### config.mk
export PLATFORM = asap7
export DESIGN_NAME = pipeline_ctrl
export DESIGN_NICKNAME = d
export VERILOG_FILES = /design/src/rtl/rv32_pipe_pkg.sv /design/src/rtl/pipeline_ctrl_fwd_pick.sv /design/src/rtl/pipeline_ctrl.sv
export SDC_FILE = /design/constraint.sdc
export NUM_CORES = 1
export LEC_CHECK = 0
export BUFFER_PORTS_ARGS = -buffer_cell BUFx2_ASAP7_75t_R
export CAP_MARGIN = 20
export CORE_MARGIN = 1
export CORE_UTILIZATION = 36
export CORNER = TC
export CTS_BUF_LIST = BUFx8_ASAP7_75t_R
export CTS_CLUSTER_DIAMETER = 5
export DETAILED_ROUTE_END_ITERATION = 12
export GPL_ROUTABILITY_DRIVEN = 0
export PLACE_DENSITY_LB_ADDON = 0.12
export SYNTH_ARGS = -nofsm -noshare
export SYNTH_HDL_FRONTEND = slang
export SYNTH_SLANG_ARGS = --single-unit
### constraint.sdc
# times in ps, capacitances in fF
create_clock -name clk -period 440 [get_ports clk]
set_clock_uncertainty 15 [all_clocks]
set_input_delay 44 -clock clk [delete_from_list [all_inputs] [get_ports clk]]
set_output_delay 44 -clock clk [all_outputs]
set_load 2 [all_outputs]
### src/rtl/rv32_pipe_pkg.sv
// rv32_pipe_pkg: shared types and constants for the RV32I pipeline hazard
// controller.
//   FWD_*          EX operand select encodings
//   stage_ctl_t    ID/EX shadow fields {valid, rs1, rs2, rd, reg_write, mem_read}
//   exmem_ctl_t    EX/MEM shadow fields (source registers no longer needed)
//   memwb_ctl_t    MEM/WB shadow fields (load flag no longer needed: a load's
//                  data is ready for forwarding once it reaches write-back)
//   *_BUBBLE       all-zero stage contents
package rv32_pipe_pkg;

  localparam logic [1:0] FWD_REG   = 2'b00;
  localparam logic [1:0] FWD_MEMWB = 2'b01;
  localparam logic [1:0] FWD_EXMEM = 2'b10;

  typedef struct packed {
    logic       valid;
    logic [4:0] rs1;
    logic [4:0] rs2;
    logic [4:0] rd;
    logic       reg_write;
    logic       mem_read;
  } stage_ctl_t;

  typedef struct packed {
    logic       valid;
    logic [4:0] rd;
    logic       reg_write;
    logic       mem_read;
  } exmem_ctl_t;

  typedef struct packed {
    logic       valid;
    logic [4:0] rd;
    logic       reg_write;
  } memwb_ctl_t;

  localparam stage_ctl_t STAGE_BUBBLE = '0;
  localparam exmem_ctl_t EXMEM_BUBBLE = '0;
  localparam memwb_ctl_t MEMWB_BUBBLE = '0;

endpackage

### src/rtl/pipeline_ctrl_fwd_pick.sv
// fwd_pick: combinational forwarding select for one EX-stage source operand.
//   src    source register read by the instruction currently in EX
//   exmem  EX/MEM shadow fields
//   memwb  MEM/WB shadow fields
//   sel    FWD_EXMEM / FWD_MEMWB / FWD_REG
// A load sitting in EX/MEM has no data yet, so it never forwards from there;
// the load-use stall guarantees the consumer meets it again in MEM/WB.
module fwd_pick
  import rv32_pipe_pkg::*;
(
  input  logic [4:0] src,
  input  exmem_ctl_t exmem,
  input  memwb_ctl_t memwb,
  output logic [1:0] sel
);

  always_comb begin
    sel = FWD_REG;
    if (exmem.valid && exmem.reg_write && !exmem.mem_read &&
        (exmem.rd != 5'd0) && (exmem.rd == src)) begin
      sel = FWD_EXMEM;
    end else if (memwb.valid && memwb.reg_write &&
                 (memwb.rd != 5'd0) && (memwb.rd == src)) begin
      sel = FWD_MEMWB;
    end
  end

endmodule

### src/rtl/pipeline_ctrl.sv
// pipeline_ctrl: hazard and sequencing controller for the 5-stage RV32I pipe.
// Ports:
//   clk, reset                 clock, asynchronous active-high reset
//   id_*                       decoded fields of the instruction in ID
//   ex_branch_taken            branch/jump in EX resolved taken
//   stall                      hold PC and IF/ID (load-use hazard)
//   flush_ifid, flush_idex     squash IF/ID and the ID/EX load (taken branch)
//   forwardA, forwardB         EX operand selects
//   wb_en, wb_rd               register-bank write port
//   stall_cnt, flush_cnt       saturating event counters
module pipeline_ctrl
  import rv32_pipe_pkg::*;
#(
  parameter int CNT_W = 16
) (
  input  logic             clk,
  input  logic             reset,
  input  logic             id_valid,
  input  logic [4:0]       id_rs1,
  input  logic [4:0]       id_rs2,
  input  logic             id_uses_rs1,
  input  logic             id_uses_rs2,
  input  logic [4:0]       id_rd,
  input  logic             id_reg_write,
  input  logic             id_mem_read,
  input  logic             ex_branch_taken,
  output logic             stall,
  output logic             flush_ifid,
  output logic             flush_idex,
  output logic [1:0]       forwardA,
  output logic [1:0]       forwardB,
  output logic             wb_en,
  output logic [4:0]       wb_rd,
  output logic [CNT_W-1:0] stall_cnt,
  output logic [CNT_W-1:0] flush_cnt
);

  function automatic logic [CNT_W-1:0] sat_inc(input logic [CNT_W-1:0] v);
    return (&v) ? v : v + {{(CNT_W-1){1'b0}}, 1'b1};
  endfunction

  stage_ctl_t idex_p0;
  exmem_ctl_t exmem_p1;
  memwb_ctl_t memwb_p2;
  stage_ctl_t idex_nxt;

  logic taken;
  logic src_match;
  logic load_use;

  always_comb begin
    // A branch resolving with a bubble in EX is not a real branch.
    taken     = ex_branch_taken & idex_p0.valid;
    src_match = (id_uses_rs1 && (id_rs1 == idex_p0.rd)) ||
                (id_uses_rs2 && (id_rs2 == idex_p0.rd));
    load_use  = id_valid && idex_p0.valid && idex_p0.mem_read &&
                (idex_p0.rd != 5'd0) && src_match;
    // The branch squashes the stalled instruction, so it wins.
    stall      = load_use & ~taken;
    flush_ifid = taken;
    flush_idex = taken;

    idex_nxt = STAGE_BUBBLE;
    if (id_valid && !taken && !stall) begin
      idex_nxt.valid     = 1'b1;
      idex_nxt.rs1       = id_rs1;
      idex_nxt.rs2       = id_rs2;
      idex_nxt.rd        = id_rd;
      // x0 destinations are treated as no-writes so nothing downstream
      // ever forwards, stalls on, or writes x0.
      idex_nxt.reg_write = id_reg_write & (id_rd != 5'd0);
      idex_nxt.mem_read  = id_mem_read & (id_rd != 5'd0);
    end

    wb_en = memwb_p2.valid & memwb_p2.reg_write & (memwb_p2.rd != 5'd0);
    wb_rd = memwb_p2.valid ? memwb_p2.rd : 5'd0;
  end

  // ---- stage boundary: ID -> EX -> MEM -> WB ----
  always_ff @(posedge clk or posedge reset) begin
    if (reset) begin
      idex_p0   <= STAGE_BUBBLE;
      exmem_p1  <= EXMEM_BUBBLE;
      memwb_p2  <= MEMWB_BUBBLE;
      stall_cnt <= '0;
      flush_cnt <= '0;
    end else begin
      idex_p0  <= idex_nxt;
      exmem_p1 <= '{valid:     idex_p0.valid,
                    rd:        idex_p0.rd,
                    reg_write: idex_p0.reg_write,
                    mem_read:  idex_p0.mem_read};
      memwb_p2 <= '{valid:     exmem_p1.valid,
                    rd:        exmem_p1.rd,
                    reg_write: exmem_p1.reg_write};
      if (stall) stall_cnt <= sat_inc(stall_cnt);
      if (taken) flush_cnt <= sat_inc(flush_cnt);
    end
  end

  fwd_pick u_fwd_a (
    .src   (idex_p0.rs1),
    .exmem (exmem_p1),
    .memwb (memwb_p2),
    .sel   (forwardA)
  );

  fwd_pick u_fwd_b (
    .src   (idex_p0.rs2),
    .exmem (exmem_p1),
    .memwb (memwb_p2),
    .sel   (forwardB)
  );

endmodule
# After elaboration in Yosys (flattened, before gate mapping)
# Index checks and enable logic that the tools add are counted.
# op_classes
div	0
multipliers	0
eq_ne	6
n_reduce_logical	29
bitwise	9
add_sub_neg	2
n_lt_le_gt_ge	0
mux	6
n_shift	0
# ops
cell	n
16-bit by 1-bit adder with 16-bit output (second input constant)	2
16-bit AND reduction	2
5-bit == test	6
5-bit nonzero test	4
18-bit two-way mux	1
1-bit logical AND	17
1-bit AND	6
5-bit two-way mux	1
2-bit two-way mux	2
2-bit AND reduction	2
1-bit logical NOT	3
1-bit NOT	3
1-bit two-way mux	2
1-bit logical OR	1
# totals
ramBits	0
n_memories	0
register_bits	65
input_bits	23
rom_bits	0
latchBits	0
output_inout_bits	45
wordCells	67

# Depth between registers and ports, before layout
# Gate-level depths: netlist of the first run.
# logic_depth
depth_word	8
ltp_mapped	9
ltp_nobuf	6

# Cells and area by module
# From an unflattened synthesis of the first run, not the netlist that was laid out.
# hier_totals
cells_unflattened	323
area_unflattened_um2	48.610
# modules_own_cells
module	cells_each	area_each_um2	seq_area_each_um2	instances
pipeline_ctrl	275	43.215	24.640	1
fwd_pick	24	2.697	0.000	2

# Least setup slack after synthesis of the first run
# No wires, ideal clock.
# synth_timing
path_type	reg2reg
start	register stall_cnt[0]
end	register stall_cnt[10]
synth_period_minus_slack_ps	351.7
t_required_ps	398.0
path_stages_with_launch	8
setup_ps	27.0
path_slack_ps	88.3
arrival_ps	309.7
n_path_buf	1
cell_sequence	DFFASRHQNx1 OR5x1 OR3x1 OR5x1 NOR2x2 BUFx6f OR4x1 XNOR2x1
# synth_between
elab_chain_len	3
word_cells_on_any_way	4
classes_between	1 x add/sub; 1 x bitwise; 2 x reduce/logical
# synth_rtl
item	line_no	source
start, declared	pipeline_ctrl.sv:34	output logic [CNT_W-1:0] stall_cnt,
start signal, assigned	pipeline_ctrl.sv:96	if (stall) stall_cnt <= sat_inc(stall_cnt);
branches (longest 3 deep; another with 16-bit by 1-bit adder with 16-bit output)	n/a	
# Several ways; the timed one is not identified.
# A chain may end at the register's enable or synchronous reset.

# Final worst setup path of the first run
# layout_timing
start	register idex_p0[3] (netlist name)
end	output port stall
# layout_between
elab_chain_len	5
word_cells_on_any_way	9
classes_between	2 x eq/ne; 1 x bitwise; 6 x reduce/logical
# layout_rtl
item	line_no	source
start, declared	pipeline_ctrl.sv:42	stage_ctl_t idex_p0;
start signal, assigned	pipeline_ctrl.sv:88	idex_p0 <= idex_nxt;
5-bit == test (on tied branches)	pipeline_ctrl.sv:54, pipeline_ctrl.sv:55	
1-bit logical AND (on tied branches)	pipeline_ctrl.sv:54, pipeline_ctrl.sv:55	
1-bit logical OR	pipeline_ctrl.sv:54	src_match = (id_uses_rs1 && (id_rs1 == idex_p0.rd)) ||
1-bit logical AND (*)	pipeline_ctrl.sv:57	(idex_p0.rd != 5'd0) && src_match;
1-bit AND (*)	pipeline_ctrl.sv:59	stall = load_use & ~taken;
end, declared	pipeline_ctrl.sv:27	output logic stall,
# Mark *: on every way between the ends. The rest lies on a longest branch, timed or not.

==> results by group, run 1 <==
Worst setup path
  • Reg-to-reg endpoint: stall_cnt[13]
  • Crit. End Element: output pin
  • Setup CP Type: reg -> out
  • CP arrival: 333 ps
  • WP data required: 381 ps
  • Worst setup SP type: flip-flop
  • CP cell instances: XNOR2x2, OR4x1, OR3x1, AO21x1, BUFx3, INVx1, BUFx2
  • Crit-path max FO: 17
  • Max incr delay on CP: 74 ps
  • Worst path bufs/invs: 3
  • CP delay by family, top: flip-flops
  • R2R Setup Slk: 80 ps
  • Max stage delay cell, worst path: DFFASRHQNx1
  • Worst-case reg-to-reg path depth: 6
  • Reg2Reg Launch Point: stall_cnt[0]

Drt
  • Vias/cell: 5.50
  • Drt drc: 0
  • Avg WL per Cell: 1.55 um
  • Pre-antenna DRT Iters: 2
  • DRT iter0 DRCs: 44
  • DR vias: 2896
  • DRT Wirelength: 815 um
  • Antenna Nets Post-Route: 0

GRT
  • Pin count of the biggest net entering global routing: 66
  • Grt total ovfl: 0
  • First-pass GRT wire length: 1350 um
  • Total track usage: 5.98%
  • Vias in the first global route: 2860

Pwr
  • Maximum vdd ir drop: 0.00179 V
  • Leakage power: 42.1 nW
  • Total Power: 0.000387 W
  • Power Density: 6430 nW/um^2

Timing
  • Fmax: 2.55 GHz
  • Final period util: 89.0%
  • Hold Vio Cnt, Final: 0
  • Setup violations, final: 0
  • Final slew viol count: 0
  • Smallest hold slack: 8.65 ps
  • Setup TNS: 0 ps
  • Slew HR: 39.5%
  • Fin crit period: 392 ps
  • Slew @ Worst Pin: 193 ps
  • Unrepaired setup endpoints after global routing: false

CTS
  • Max Buffers Root-to-Sink: 2
  • Worst-path clk slew: 13 ps
  • Num CTS Buffers: 9
  • Post-CTS sizing: 0
  • Setup Fix Bufs, Post-CTS: 0
  • Root Buffer: BUFx8
  • CTS tree: built
  • Worst-Skew Late Latency: 53 ps
  • H-tree depth: 3
  • Clock sinks: 65

Synth
  • Post-synthesis compound-gate area fraction: 3.85%
  • Sequential share of the synthesized area: 52.1%
  • Post-synth top area share: 52.1%
  • Asr flop ratio synth: 100%
  • Post-Synthesis Cell Area: 47.3 sq um
  • Yosys warns: 1
  • Main flop type after synthesis: DFFASRHQNx1
  • Yosys cell types: 31
  • Avg Inst Size Synth: 0.167 sq um
  • Simple-gate share of the synthesized area: 19.4%
  • Synth Instances: 284
  • Yosys top cell by area: DFFASRHQNx1
  • Adder-Cell Fraction of Synth Area: 0%
  • Synth Register Bits: 65
  • Largest cells by area after synthesis: DFFASRHQNx1 52%, XNOR2x2 14%, INVx1 5.0%
  • Post-synthesis xor/xnor area fraction: 17.6%
  • Main combinational cell family by area after synthesis: simple AND/OR/NAND/NOR gates

Worst hold path
  • Number of cells on the worst hold path: 3
  • Worst Hold Launch: id_mem_read
  • Hold worst-path end: idex_p0[0]
  • Worst Hold Class: in -> reg

Status
  • Outcome: finished clean

Floorplanning
  • # IOs: 68
  • Die H: 13.5 um
  • Initial Utilization: 36.6%
  • Rows: 42
  • Die area: 181 sq um
  • Chip width: 13.5 um
  • Core area: 129 sq um

Finish
  • Fin nets: 461
  • Commonest non-fill, non-tap cell in the layout: BUFx2
  • Share of cells above drive strength 1: 38.8%
  • P&R area growth vs syn: 27.1%
  • Commonest non-fill, non-tap cells in the layout: 84 x BUFx2, 65 x DFFASRHQNx1, 65 x TIEHIx1, 55 x INVx1, 40 x XNOR2x2
  • Ant diodes: 0

Run
  • Maxcap violations: 0

Place
  • Port bufs: 67
  • Post-DP HPWL: 625 um
[layout make-up]
type,instances,area (sq um)
fillers,689,69.1
flip-flops and latches,65,24.6
multi-input cells,157,19.3
repair buffers,86,6.30
tie cells,65,2.84
well taps,84,2.45
inverters,54,2.38
clock buffers,11,1.92
clock inverters,5,0.262
[state kept, by name, summed over array words and instances (netlist names)]
signal     count
idex_p0       18
exmem_p1       8
flush_cnt     16
memwb_p2       7
stall_cnt     16
[cells in the mapped netlist, types with 3 or more instances]
cell type    number
DFFASRHQNx1      65
INVx1            54
XNOR2x2          40
OR3x1            16
OR4x1            14
AND2x2           10
AND2x4            9
OR5x1             9
XNOR2x1           9
NOR2x1            8
NAND2x1           7
OAI21x1           6
AND3x1            5
AND4x1            5
AND5x1            3
BUFx6f            3
OA21x2            3
OR2x2             3
[worst reg2reg max path: stages, from the launching register on]
cell	delay, ps
DFFASRHQNx1	79
OR5x1	55
OR3x1	40
OR5x1	62
NOR2x2	35
OR4x1	33
XNOR2x1	22
[what timing repair did]
action	in CTS	in global routing
hold buffers	16	1
setup endpoints to repair	0	0
endpoints found under the hold margin	16	1
[worst max-delay path by stage]
stage | start | endpoint | slack (ps) | cells past startpoint
3_5_place_dp | stall_cnt[0] | stall_cnt[10] | 78 | 6
3_3_place_gp | stall_cnt[0] | stall_cnt[1] | 84 | 6
6_report | idex_p0[3] | stall | 48 | 7
4_1_cts | idex_p0[3] | stall | 44 | 7
5_1_grt | idex_p0[3] | stall | 34 | 7
2_1_floorplan | stall_cnt[0] | stall_cnt[10] | 88 | 7
[power by group]
| group | switching [W] | internal [W] |
|---|---|---|
| clock | 0.0000615 | 0.0000867 |
| combinational | 0.0000361 | 0.0000432 |
| sequential | 0.0000180 | 0.000141 |
| total | 0.000116 | 0.000271 |
[layer usage]
metal / wire [um] / GRT usage (%) / vias up
M1: - / - / 1140
M5: 39 / 3.25 / 0
M7: 0 / 0 / -
M4: 64 / 2.57 / 42
M3: 372 / 10.6 / 136
M2: 340 / 13.3 / 1578
M6: 0 / 0 / 0
[through the flow]
step,worst slack [ps],utilization (%),cells,area (sq um)
global placement,83.9,43.9,494,56.7
detailed placement,78.2,43.9,494,56.7
floorplan,88.3,-,348,50.1
finish,48.2,46.5,527,60.1
CTS,44.1,46.5,526,60.0
global route,33.9,46.5,527,60.1
[logic make-up after synthesis]
logic type,after synthesis
AOI/OAI and AO/OA,15
DFF,65
buffers and inverters,61
and+or+nand+nor,91
other,1
xor gates and xnor gates,51
Note: power is estimated with default switching activity, not from simulation.
==> run 2: changes to the inputs <==
- CAP_MARGIN: 20 -> 5
- CTS_CLUSTER_SIZE: not set -> 30
- PLACE_DENSITY_LB_ADDON: 0.12 -> not set
==> run 2 against run 1 <==
Critical path depth stayed put; cell count is 0.19% lower; sequential share of layout area hardly changed; largest power group unchanged; critical endpoint unchanged.
==> results by group, run 2 (synthesis gave the netlist of run 1 again) <==
Status
  • Outcome: finished clean

Timing
  • Fin crit period: 399 ps
  • Slew @ Worst Pin: 192 ps
  • Unrepaired setup endpoints after global routing: false
  • Fmax: 2.50 GHz
  • Smallest hold slack: 3.53 ps
  • Setup TNS: 0 ps
  • Final period util: 90.7%
  • Fin worst setup slack: 40.8 ps
  • Final slew viol count: 0
  • Setup violations, final: 0
  • Slew HR: 40.0%
  • Hold Vio Cnt, Final: 0

Worst setup path
  • Crit path from: idex_p0[3]
  • R2R Setup Slk: 78 ps
  • Reg-to-reg endpoint: flush_cnt[10]
  • Crit. End Element: output pin
  • Setup CP Type: reg -> out
  • Reg2Reg Launch Point: flush_cnt[7]
  • CP arrival: 340 ps
  • Worst setup SP type: flip-flop
  • Worst-case reg-to-reg path depth: 6
  • Crit-path max FO: 17
  • WP data required: 381 ps
  • CP endpoint: stall

Floorplanning
  • Chip width: 13.5 um
  • Die H: 13.5 um
  • Core area: 129 sq um
  • # IOs: 68
  • Die area: 181 sq um
  • Rows: 42
  • Initial Utilization: 36.6%

CTS
  • Worst-path clk slew: 14 ps
  • Root Buffer: BUFx8
  • Worst-Skew Late Latency: 53 ps
  • CTS tree: built
  • Max Buffers Root-to-Sink: 2
  • Post-CTS sizing: 0
  • Clock sinks: 65
  • H-tree depth: 3
  • Num CTS Buffers: 9
  • Setup Fix Bufs, Post-CTS: 0

Pwr
  • Maximum vdd ir drop: 0.00198 V
  • Power Density: 6550 nW/um^2
  • Total Power: 0.000394 W
  • Leakage power: 42.3 nW

Finish
  • Area of the multi-input gates: 19.3 sq um
  • Commonest non-fill, non-tap cell in the layout: BUFx2
  • Fin nets: 460
  • Biggest register: idex_p0
  • Filler cells: 686
  • Largest register FFs: 18
  • Ant diodes: 0
  • Share of cells above drive strength 1: 38.7%
  • Regs by FF count: idex_p0 x18, flush_cnt x16, stall_cnt x16
  • Commonest non-fill, non-tap cells in the layout: 83 x BUFx2, 65 x DFFASRHQNx1, 65 x TIEHIx1, 55 x INVx1, 40 x XNOR2x2
  • Register area: 24.6 sq um
  • Non-filler cells, final: 526
  • P&R area growth vs syn: 27.2%

Place
  • Post-DP HPWL: 629 um
  • Placed instance count: 494
  • Port bufs: 67
  • Post-Place Worst Slack: 77.3 ps

Worst hold path
  • Worst Hold Class: in -> reg

Drt
  • DRT iter0 DRCs: 66
  • Drt drc: 0
  • Avg WL per Cell: 1.56 um
  • Antenna Nets Post-Route: 0
  • DR vias: 2970
  • Vias/cell: 5.65
  • Pre-antenna DRT Iters: 2
  • DRT Wirelength: 820 um

GRT
  • Total track usage: 5.88%
  • Vias in the first global route: 2915
  • First-pass GRT wire length: 1340 um
  • Pin count of the biggest net entering global routing: 66
  • Grt total ovfl: 0

Run
  • Maxcap violations: 0
-- run 2: changes by cell type in the layout (fill, tap and decap cells not counted) --
cell and delta:
BUFx8 +1, INVx2 -2, BUFx2 -1, INVx3 +1
-- run 2: layer usage --
metal	global-route usage, %	routed length (um)	vias to the layer above
M1	-	-	1140
M2	12.3	319	1638
M3	11.0	385	146
M4	2.49	69	46
M5	3.39	45	0
M6	0	0	0
M7	0	0	-
-- run 2: worst max-delay path: stages, from the launching register on --
cell and delay [ps]:
DFFASRHQNx1 77, XNOR2x2 44, OR4x1 37, OR3x1 31, AO21x1 25, BUFx3 33, INVx1 15, BUFx2 22
-- run 2: area by class of cell --
cell class	instances	area share (%)
multi-input combinational	157	32.1
sequential	65	40.9
clock buffer	12	3.49
clock inverter	4	0.363
timing repair buffer	85	10.3
inverter	54	3.95
tap	84	4.07
tie	65	4.72
-- run 2: power by group --
part	internal, W	switching [W]
registers	0.000141	0.0000178
logic	0.0000431	0.0000360
clock network	0.0000940	0.0000625
-- run 2: stage by stage --
step / util, % / cell area (sq um)
detailed placement: 43.9 / 56.7
global placement: 43.9 / 56.7
global route: 46.6 / 60.2
CTS: 46.5 / 60.1
floorplan: - / 50.1
finish: 46.6 / 60.2
-- run 2: timing repair --
item                       4_1_cts  5_1_grt
hold endpoints to repair        15        1
setup endpoints to repair        0        0
hold buffers                    15        1
-- run 2: worst min-delay path by stage --
stage                   to  slack [ps]  cells past startpoint   startpoint
2_1_floorplan   idex_p0[0]          31                      1  id_mem_read
3_3_place_gp   exmem_p1[1]          33                      1   idex_p0[1]
3_5_place_dp   exmem_p1[1]          33                      1   idex_p0[1]
4_1_cts        idex_p0[13]         0.3                      2    id_rs1[1]
5_1_grt        idex_p0[15]         0.5                      2    id_rs1[3]
6_report       idex_p0[15]           4                      2    id_rs1[3]
==> run 3: changes to the inputs <==
- CORE_MARGIN: 1 -> 2
==> run 3 against run 2 <==
Non-clock buffer count unchanged; hold slack worse by 0.81 ps; largest power group unchanged; via count shrank 0.74%.
==> results by group, run 3 (synthesis gave the netlist of run 1 again) <==
Timing
  • Setup TNS: 0 ps
  • Unrepaired setup endpoints after global routing: false
  • Final period util: 89.7%
  • Slew @ Worst Pin: 191 ps
  • Hold Vio Cnt, Final: 0
  • Smallest hold slack: 2.72 ps
  • Slew HR: 40.2%
  • Final slew viol count: 0
  • Fin crit period: 395 ps
  • Fin worst setup slack: 45.4 ps
  • Setup violations, final: 0
  • Fmax: 2.53 GHz

Worst setup path
  • Crit-path max FO: 17
  • CP arrival: 336 ps
  • Reg2Reg Launch Point: flush_cnt[7]
  • WP data required: 381 ps
  • Worst setup SP type: flip-flop
  • Setup CP Type: reg -> out
  • Crit path from: idex_p0[3]
  • Crit. End Element: output pin
  • R2R Setup Slk: 74 ps

Finish
  • Share of cells above drive strength 1: 38.2%
  • Register area: 24.6 sq um
  • Fin nets: 460
  • P&R area growth vs syn: 26.5%
  • Filler cells: 680
  • Commonest non-fill, non-tap cell in the layout: BUFx2
  • Largest register FFs: 18
  • Area of the multi-input gates: 19.3 sq um
  • Ant diodes: 0
  • Biggest register: idex_p0
  • Regs by FF count: idex_p0 x18, flush_cnt x16, stall_cnt x16
  • Commonest non-fill, non-tap cells in the layout: 83 x BUFx2, 65 x DFFASRHQNx1, 65 x TIEHIx1, 56 x INVx1, 40 x XNOR2x2

Place
  • Post-Place Worst Slack: 76.8 ps
  • Post-DP HPWL: 709 um
  • Port bufs: 67

Drt
  • DRT Wirelength: 913 um
  • Drt drc: 0
  • Vias/cell: 5.65
  • DRT iter0 DRCs: 75
  • Pre-antenna DRT Iters: 2
  • Antenna Nets Post-Route: 0
  • DR vias: 2948
  • Avg WL per Cell: 1.75 um

Floorplanning
  • Rows: 41
  • Die area: 239 sq um
  • Die H: 15.5 um
  • Initial Utilization: 37.5%
  • Chip width: 15.5 um
  • # IOs: 68
  • Core area: 126 sq um

CTS
  • Root Buffer: BUFx8
  • Post-CTS sizing: 0
  • H-tree depth: 3
  • CTS hold repair buffers: 15
  • CTS tree: built
  • Worst-path clk slew: 15 ps
  • Num CTS Buffers: 9
  • Worst-Skew Late Latency: 52 ps
  • Setup Fix Bufs, Post-CTS: 0
  • Clock sinks: 65
  • Max Buffers Root-to-Sink: 2

Pwr
  • Pint: 0.000270 W
  • Leakage power: 41.9 nW
  • Sw Pwr: 0.000114 W
  • Power Density: 6410 nW/um^2
  • Sw frac: 29.7%
  • Part of the power in registers: 41.4%
  • Gate power share: 20.9%
  • Maximum vdd ir drop: 0.00202 V
  • Clock share of power: 37.7%

GRT
  • Pin count of the biggest net entering global routing: 66
  • Vias in the first global route: 2912
  • Total track usage: 4.76%
  • Grt total ovfl: 0
  • First-pass GRT wire length: 1470 um

Status
  • Outcome: finished clean

Worst hold path
  • Worst Hold Launch: id_rs1[3]
  • Worst Hold Class: in -> reg

Run
  • Maxcap violations: 0
[run 3: cell count changes in the layout (fill, tap and decap cells not counted)]
cell and delta:
BUFx8 -1, INVx2 -1, INVx3 -1, INVx1 +1
[run 3: worst max-delay path, stage by stage, from the launching register on]
cell and delay, ps:
DFFASRHQNx1 74, XNOR2x2 43, OR4x1 37, OR3x1 31
AO21x1 24, BUFx3 33, INVx1 15, BUFx2 22
[run 3: area by class of cell]
cell class / instances / area share [%]
Clock buffer: 11 / 3.22
Clock inverter: 3 / 0.219
Inverter: 54 / 3.97
Multi-Input combinational cell: 157 / 32.3
Sequential cell: 65 / 41.2
Tap cell: 82 / 4.00
Tie cell: 65 / 4.75
Timing Repair Buffer: 85 / 10.4
[run 3: path summary, 6_finish.rpt]
path                                      end  depth (start not counted)
worst max-delay path                    stall                          7
worst min-delay path              idex_p0[15]                          2
worst max register to register  flush_cnt[10]                          6
worst min register to register    exmem_p1[1]                          1
max in group asynchronous          idex_p0[3]                          3
min in group asynchronous        stall_cnt[4]                          3
[run 3: per-layer routing]
layer	track usage (%)	wire length [um]	vias to the layer above
M7	0	0	-
M1	-	-	1136
M2	9.95	354	1632
M6	0	0	0
M5	2.13	37	0
M4	2.37	83	44
M3	8.99	437	136
[run 3: power groups by stage]
stage,registers (W),logic [W],clock network (W)
2_1_floorplan,0.000158,0.0000595,0
3_3_place_gp,0.000161,0.0000782,0
3_5_place_dp,0.000161,0.0000788,0
4_1_cts,0.000159,0.0000812,0.000147
5_1_grt,0.000160,0.0000854,0.000153
6_report,0.000159,0.0000800,0.000145
[run 3: stage by stage]
step,instance area [sq um],utilization [%],std cells,total power [W]
after floorplan,50.1,-,348,0.000218
after global placement,56.6,44.9,492,0.000239
after detailed placement,56.6,44.9,492,0.000240
after CTS,59.8,47.4,521,0.000388
after global routing,59.9,47.5,522,0.000398
final,59.9,47.5,522,0.000383
